### config.mk
export PLATFORM = asap7
export DESIGN_NAME = div32by16
export DESIGN_NICKNAME = d
export VERILOG_FILES = /design/src/rtl/div_pkg.sv /design/src/rtl/div_step.sv /design/src/rtl/div32by16.sv
export SDC_FILE = /design/constraint.sdc
export NUM_CORES = 1
export LEC_CHECK = 0
export BUFFER_PORTS_ARGS = -buffer_cell BUFx2_ASAP7_75t_R
export CORE_UTILIZATION = 65
export CORNER = BC
export DETAILED_ROUTE_END_ITERATION = 8
export PLACE_DENSITY = 0.9
export SLEW_MARGIN = 5
export SYNTH_ARGS = -nofsm -noshare
export SYNTH_HDL_FRONTEND = slang
export SYNTH_SLANG_ARGS = --single-unit
### constraint.sdc
# times in ps, capacitances in fF
create_clock -name clk -period 610 [get_ports clk]
set_input_delay 91.5 -clock clk [delete_from_list [all_inputs] [get_ports clk]]
set_output_delay 91.5 -clock clk [all_outputs]
set_load 2 [all_outputs]
### src/rtl/div_pkg.sv
// div_pkg: state type, default widths and saturation quotients shared by the div32by16 slice.
package div_pkg;
  typedef enum logic [1:0] {IDLE, CALC, DONE} state_t;
  localparam int DSIZE_DEF = 32;
  localparam int VSIZE_DEF = 16;
  localparam logic [31:0] SAT_POS = 32'h7FFF_FFFF;
  localparam logic [31:0] SAT_NEG = 32'h8000_0000;
endpackage

### src/rtl/div_step.sv
// div_step: one combinational restoring compare-subtract bit of a long division.
module div_step #(
  parameter int W = 16
) (
  input  logic [W-1:0] rem_i,
  input  logic         bit_i,
  input  logic [W-1:0] d_i,
  output logic [W-1:0] rem_o,
  output logic         q_o
);
  logic [W:0] trial;
  always_comb begin
    trial = {rem_i, bit_i};
    q_o = trial >= {1'b0, d_i};
    rem_o = q_o ? W'(trial - {1'b0, d_i}) : trial[W-1:0];
  end
endmodule

### src/rtl/div32by16.sv
// div32by16: sequential restoring divider, signed/unsigned dividend by unsigned divisor.
// Define DIV32BY16_ROUND_EN to round the quotient half away from zero.
module div32by16 import div_pkg::*; #(
  parameter int DSIZE = DSIZE_DEF,
  parameter int VSIZE = VSIZE_DEF,
  parameter int D_SIGNED = 1
) (
  input  logic             clk,
  input  logic             rst_n,
  input  logic             ce,
  input  logic             start,
  input  logic [DSIZE-1:0] a,
  input  logic [VSIZE-1:0] b,
  output logic             busy,
  output logic             done,
  output logic [DSIZE-1:0] q,
  output logic [VSIZE:0]   r,
  output logic             dz
);
  localparam int CW = $clog2(DSIZE) + 1;
  localparam logic [DSIZE-1:0] Q_MIN = {1'b1, {(DSIZE-1){1'b0}}};
  localparam logic [DSIZE-1:0] Q_MAX = {1'b0, {(DSIZE-1){1'b1}}};
  state_t state_q, state_d;
  logic [CW-1:0] cnt_q, cnt_d;
  logic [DSIZE-1:0] quo_q, quo_d, q_q, q_d, mag, a_abs, sat;
  logic [VSIZE-1:0] rem_q, rem_d, b_q, b_d, step_rem;
  logic [VSIZE:0] r_q, r_d;
  logic neg_q, neg_d, dzw_q, dzw_d, busy_q, busy_d, done_q, done_d, dz_q, dz_d, a_neg, step_q;
  div_step #(.W(VSIZE)) u_step (
    .rem_i(rem_q),
    .bit_i(quo_q[DSIZE-1]),
    .d_i(b_q),
    .rem_o(step_rem),
    .q_o(step_q)
  );
  always_comb begin
    a_neg = (D_SIGNED != 0) && a[DSIZE-1];
    a_abs = a_neg ? -a : a;
    sat = (D_SIGNED == 0) ? '1 : (neg_q ? Q_MIN : Q_MAX);
`ifdef DIV32BY16_ROUND_EN
    mag = quo_q + DSIZE'({rem_q, 1'b0} >= {1'b0, b_q});
`else
    mag = quo_q;
`endif
  end
  // quo_q doubles as dividend shifter (MSB out) and quotient collector (LSB in)
  always_comb begin
    state_d = state_q;
    cnt_d = cnt_q;
    quo_d = quo_q;
    rem_d = rem_q;
    b_d = b_q;
    neg_d = neg_q;
    dzw_d = dzw_q;
    busy_d = busy_q;
    done_d = 1'b0;
    q_d = q_q;
    r_d = r_q;
    dz_d = dz_q;
    case (state_q)
      IDLE: if (start) begin
        neg_d = a_neg;
        quo_d = a_abs;
        b_d = b;
        rem_d = '0;
        cnt_d = '0;
        dzw_d = b == '0;
        busy_d = 1'b1;
        state_d = (b == '0) ? DONE : CALC;
      end
      CALC: begin
        quo_d = {quo_q[DSIZE-2:0], step_q};
        rem_d = step_rem;
        cnt_d = cnt_q + CW'(1);
        state_d = (cnt_q == CW'(DSIZE-1)) ? DONE : CALC;
      end
      DONE: begin
        state_d = IDLE;
        busy_d = 1'b0;
        done_d = 1'b1;
        dz_d = dzw_q;
        q_d = dzw_q ? sat : (neg_q ? -mag : mag);
        r_d = dzw_q ? '0 : (neg_q ? -{1'b0, rem_q} : {1'b0, rem_q});
      end
      default: state_d = IDLE;
    endcase
  end
  always_ff @(posedge clk or negedge rst_n) begin
    if (!rst_n) begin
      state_q <= IDLE;
      cnt_q <= '0;
      quo_q <= '0;
      rem_q <= '0;
      b_q <= '0;
      neg_q <= 1'b0;
      dzw_q <= 1'b0;
      busy_q <= 1'b0;
      done_q <= 1'b0;
      q_q <= '0;
      r_q <= '0;
      dz_q <= 1'b0;
    end else if (ce) begin
      state_q <= state_d;
      cnt_q <= cnt_d;
      quo_q <= quo_d;
      rem_q <= rem_d;
      b_q <= b_d;
      neg_q <= neg_d;
      dzw_q <= dzw_d;
      busy_q <= busy_d;
      done_q <= done_d;
      q_q <= q_d;
      r_q <= r_d;
      dz_q <= dz_d;
    end
  end
  assign busy = busy_q;
  assign done = done_q;
  assign q = q_q;
  assign r = r_q;
  assign dz = dz_q;
endmodule

==> impl_metrics.tcl <==
set metrics [dict create \
    dpl.cell_count 1210 \
    netlist_instances 943 \
    setup_slack_ps 268.2 \
    hold_buf_count_cts 0 \
    tns_ps 0 \
    final_min_period_over_clock_period_pct 56.04 \
    gr_ovfl_total 0 \
    finalMaxSlewViolations 0 \
    grt_start_max_net_pins 69 \
    netlist_area_um2 129.1 \
    synth_cell_type_count 46 \
    leakage_nw 78.44 \
    power.ir.vdd_worst_mv 5.076 \
    grt_pass1_vias 8394 \
    power_density_mw_per_mm2 13770 \
    fillerInstances 960 \
    worst_case_clock_buffer_depth 2 \
    io_buffers 103 \
    layout.nets 1180 \
    worstSetupPathType "reg2reg" \
    clk_pin_slew_worst_paths_ps 11 \
    synth_sequential_area_ratio_pct 37.01 \
    multi_input_comb_area_um2 70.73 \
    end_kind "flop" \
    worst_skew_late_latency_ps 62 \
    crit_path_cell_trace "NAND2x1 -> AO21x1 -> NOR2x1 -> XNOR2x2 -> AND2x2" \
    drc 0 \
    wirelength_um 2542 \
    cts-buffers-inserted 17 \
    ratio_of_cells_with_drive_above_1_in_the_final_layout_pct 31.63 \
    clock_tree.htree_level_count 4 \
    synthToLayoutAreaGrowth_pct 12.47 \
    max-cap-violations 0 \
    worst-path-buf-inv 0 \
    rows 51 \
    synth_simple_gate_area_share_pct 17.87 \
    synthesized_area_fraction_occupied_by_ao_oa_aoi_and_oai_cells_pct 26.38 \
    boundaryPins 104 \
    route.m3.wl_um 1209 \
    endpoints_failing_setup 0 \
    timing.critical_path.fanout_max 52 \
    worst_slew_pin_slew_ps 249.9 \
    rsz0062_at_grt "false" \
    initial_utilization_pct 66.76 \
    setup.worst_path.start_class "flop" \
    instances_no_fill 1240 \
    antenna_violating_nets_post_route 0 \
    run_status "completed" \
    synth_adder_area_share_pct 0.8699 \
    cts_num_sinks 126 \
    drt-m2-wl_um 895 \
    syn-mean-instance-area_um2 0.1369 \
    fp.dieW_um 16.09 \
    m4RoutedLength_um 381 \
    die_height_um 16.09 \
    detailedPlace.worstSlack_ps 258.4 \
    hp-class "in2async" \
    detailed_routing_iterations_pass_1 5 \
    synth.ff_latch_count 126 \
    grt_pass1_wl_um 4150 \
    cts.root.buffer_cell "BUFx4_ASAP7_75t_R" \
    die-area_um2 258.9 \
    post-dp-hpwl_um 1854 \
    critPathTopFamily "compound AO/OA/AOI/OAI gates" \
    number_of_setup_buffers_added_after_cts 0 \
    routed_wire_length_per_instance_um 2.050 \
    placeableCoreArea_um2 193.3 \
    yosys_most_used_dff "DFFASRHQNx1_ASAP7_75t_R" \
    detail_route.vias_per_cell 7.852 \
    fmax_ghz 2.925 \
    num_antenna_cells 0 \
    num_vias 9737 \
    synth-warning-count 1 \
    track_usage_pct 11.96 \
    post_cts_resized 0 \
    async_flop_share_pct 100.0 \
    initialDrtViolationCount 350 \
    synth_xor_area_share_pct 9.681 \
    gp_congestion 0.5888 \
    tritoncts "built" \
    critical-path-slowest-cell "AO21x1_ASAP7_75t_R" \
    hold_viol 0 \
    sequential_cell_area_um2 47.76 \
    maxSlewHeadroom_pct 21.91 \
    worst_ep_arrival_time_ps 389 \
    final.min_clock_period_ps 341.8 \
    synth_comb_area_leader "compound AO/OA/AOI/OAI gates" \
    worstPathRequired_ps 657 \
    clock_skew_ps 3.917 \
    crit_path_max_incr_delay_ps 113 \
]
[worst register-to-register path: cells and delay by family (launching register included)]
kind | cells | stage delay, ps
flip-flops | 1 | 94
AND/OR/NAND/NOR | 3 | 92
AO/OA/AOI/OAI | 1 | 113
XOR/XNOR | 1 | 28
[registers in the layout, indices dropped and copies added (netlist names)]
| name | cells |
|---|---|
| b_q | 16 |
| dz | 1 |
| cnt_q | 6 |
| rem_q | 16 |
| busy | 1 |
| r | 17 |
| dzw_q | 1 |
| q | 32 |
| done | 1 |
| neg_q | 1 |
| mag | 32 |
| state_q | 2 |
[Yosys cell counts (25+ instances only)]
cell / n / area, um^2
AO21x1_ASAP7_75t_R: 80 / 6.998
NAND2x1_ASAP7_75t_R: 37 / 3.237
AND3x1_ASAP7_75t_R: 53 / 4.636
OA21x2_ASAP7_75t_R: 60 / 6.124
AO32x1_ASAP7_75t_R: 25 / 2.916
BUFx2_ASAP7_75t_R: 59 / 4.301
XNOR2x2_ASAP7_75t_R: 63 / 10.10
OAI21x1_ASAP7_75t_R: 58 / 6.765
AO221x1_ASAP7_75t_R: 34 / 4.957
AND2x2_ASAP7_75t_R: 47 / 4.112
DFFASRHQNx1_ASAP7_75t_R: 126 / 47.76
INVx1_ASAP7_75t_R: 109 / 4.768
OR3x1_ASAP7_75t_R: 49 / 4.287
[layer usage]
| layer | GRT usage (%) | part of all wire, % | vias to the layer above |
|---|---|---|---|
| M1 | - | - | 3539 |
| M2 | 30.97 | 35 | 5259 |
| M3 | 22.50 | 48 | 873 |
| M4 | 2.681 | 15 | 66 |
| M5 | 2.673 | 2.2 | 0 |
| M6 | 0 | 0 | 0 |
| M7 | 0 | 0 | - |
[placed cells by master (no fill, tap or decap), types with 8 or more instances in the layout]
master | Yosys | final
TIEHIx1_ASAP7_75t_R | 1 | 126
AO21x1_ASAP7_75t_R | 80 | 80
OAI21x1_ASAP7_75t_R | 58 | 58
AO32x1_ASAP7_75t_R | 25 | 25
AND3x1_ASAP7_75t_R | 53 | 53
DFFASRHQNx1_ASAP7_75t_R | 126 | 126
NOR2x1_ASAP7_75t_R | 8 | 8
AND2x2_ASAP7_75t_R | 47 | 47
OR3x1_ASAP7_75t_R | 49 | 49
AOI21x1_ASAP7_75t_R | 11 | 11
OA211x2_ASAP7_75t_R | 12 | 12
BUFx2_ASAP7_75t_R | 59 | 104
OR2x2_ASAP7_75t_R | 8 | 8
OA21x2_ASAP7_75t_R | 60 | 60
INVx1_ASAP7_75t_R | 109 | 109
BUFx10_ASAP7_75t_R | 0 | 16
AO221x1_ASAP7_75t_R | 34 | 34
AO22x1_ASAP7_75t_R | 12 | 12
NAND2x1_ASAP7_75t_R | 37 | 37
XNOR2x2_ASAP7_75t_R | 63 | 63
AND4x1_ASAP7_75t_R | 17 | 17
[path summary, 6_finish.rpt]
| kind | start | end | slack [ps] | cells after the start |
|---|---|---|---|---|
| worst max register to register | state_q[1] | cnt_q[1] | 268 | 5 |
| worst min register to register | r[16] | r[16] | 39 | 1 |
| worst max-delay path | state_q[1] | cnt_q[1] | 268 | 5 |
| worst min-delay path | rst_n | mag[19] | 34 | 1 |
| max in group asynchronous | rst_n | rem_q[10] | 450 | 2 |
| min in group clk | r[16] | r[16] | 39 | 1 |
[cell families after synthesis]
| logic type | Yosys count |
|---|---|
| AO/OA/AOI/OAI | 303 |
| XOR/XNOR | 77 |
| adder cells (fa/ha/maj) | 8 |
| buffers and inverters | 180 |
| flip-flops | 126 |
| other | 1 |
| AND/OR/NAND/NOR | 248 |
[report_power, final]
part           internal [mW]  switching (mW)
sequential             0.408           0.188
clock                  0.206           0.124
combinational          0.592           0.480
total                   1.21           0.793
[metrics by stage]
step	power, mW	util (%)	cell area, um^2	hold slack, ps
after floorplan	1.581	-	134.5	36.88
after global placement	1.638	72.28	139.7	38.36
after detailed placement	1.659	72.53	140.2	38.99
after CTS	1.989	75.08	145.2	39.21
after global routing	2.060	75.08	145.2	39.71
final	1.999	75.08	145.2	34.45
[layout make-up]
class / instances / area share (%)
Multi-Input combinational cell: 636 / 48.72
Tap cell: 102 / 2.049
Tie cell: 126 / 3.797
Inverter: 111 / 3.365
Sequential cell: 126 / 32.90
Timing Repair Buffer: 109 / 5.765
Clock inverter: 5 / 0.2511
Clock buffer: 25 / 3.144
Note: power is estimated with default switching activity, not from simulation.
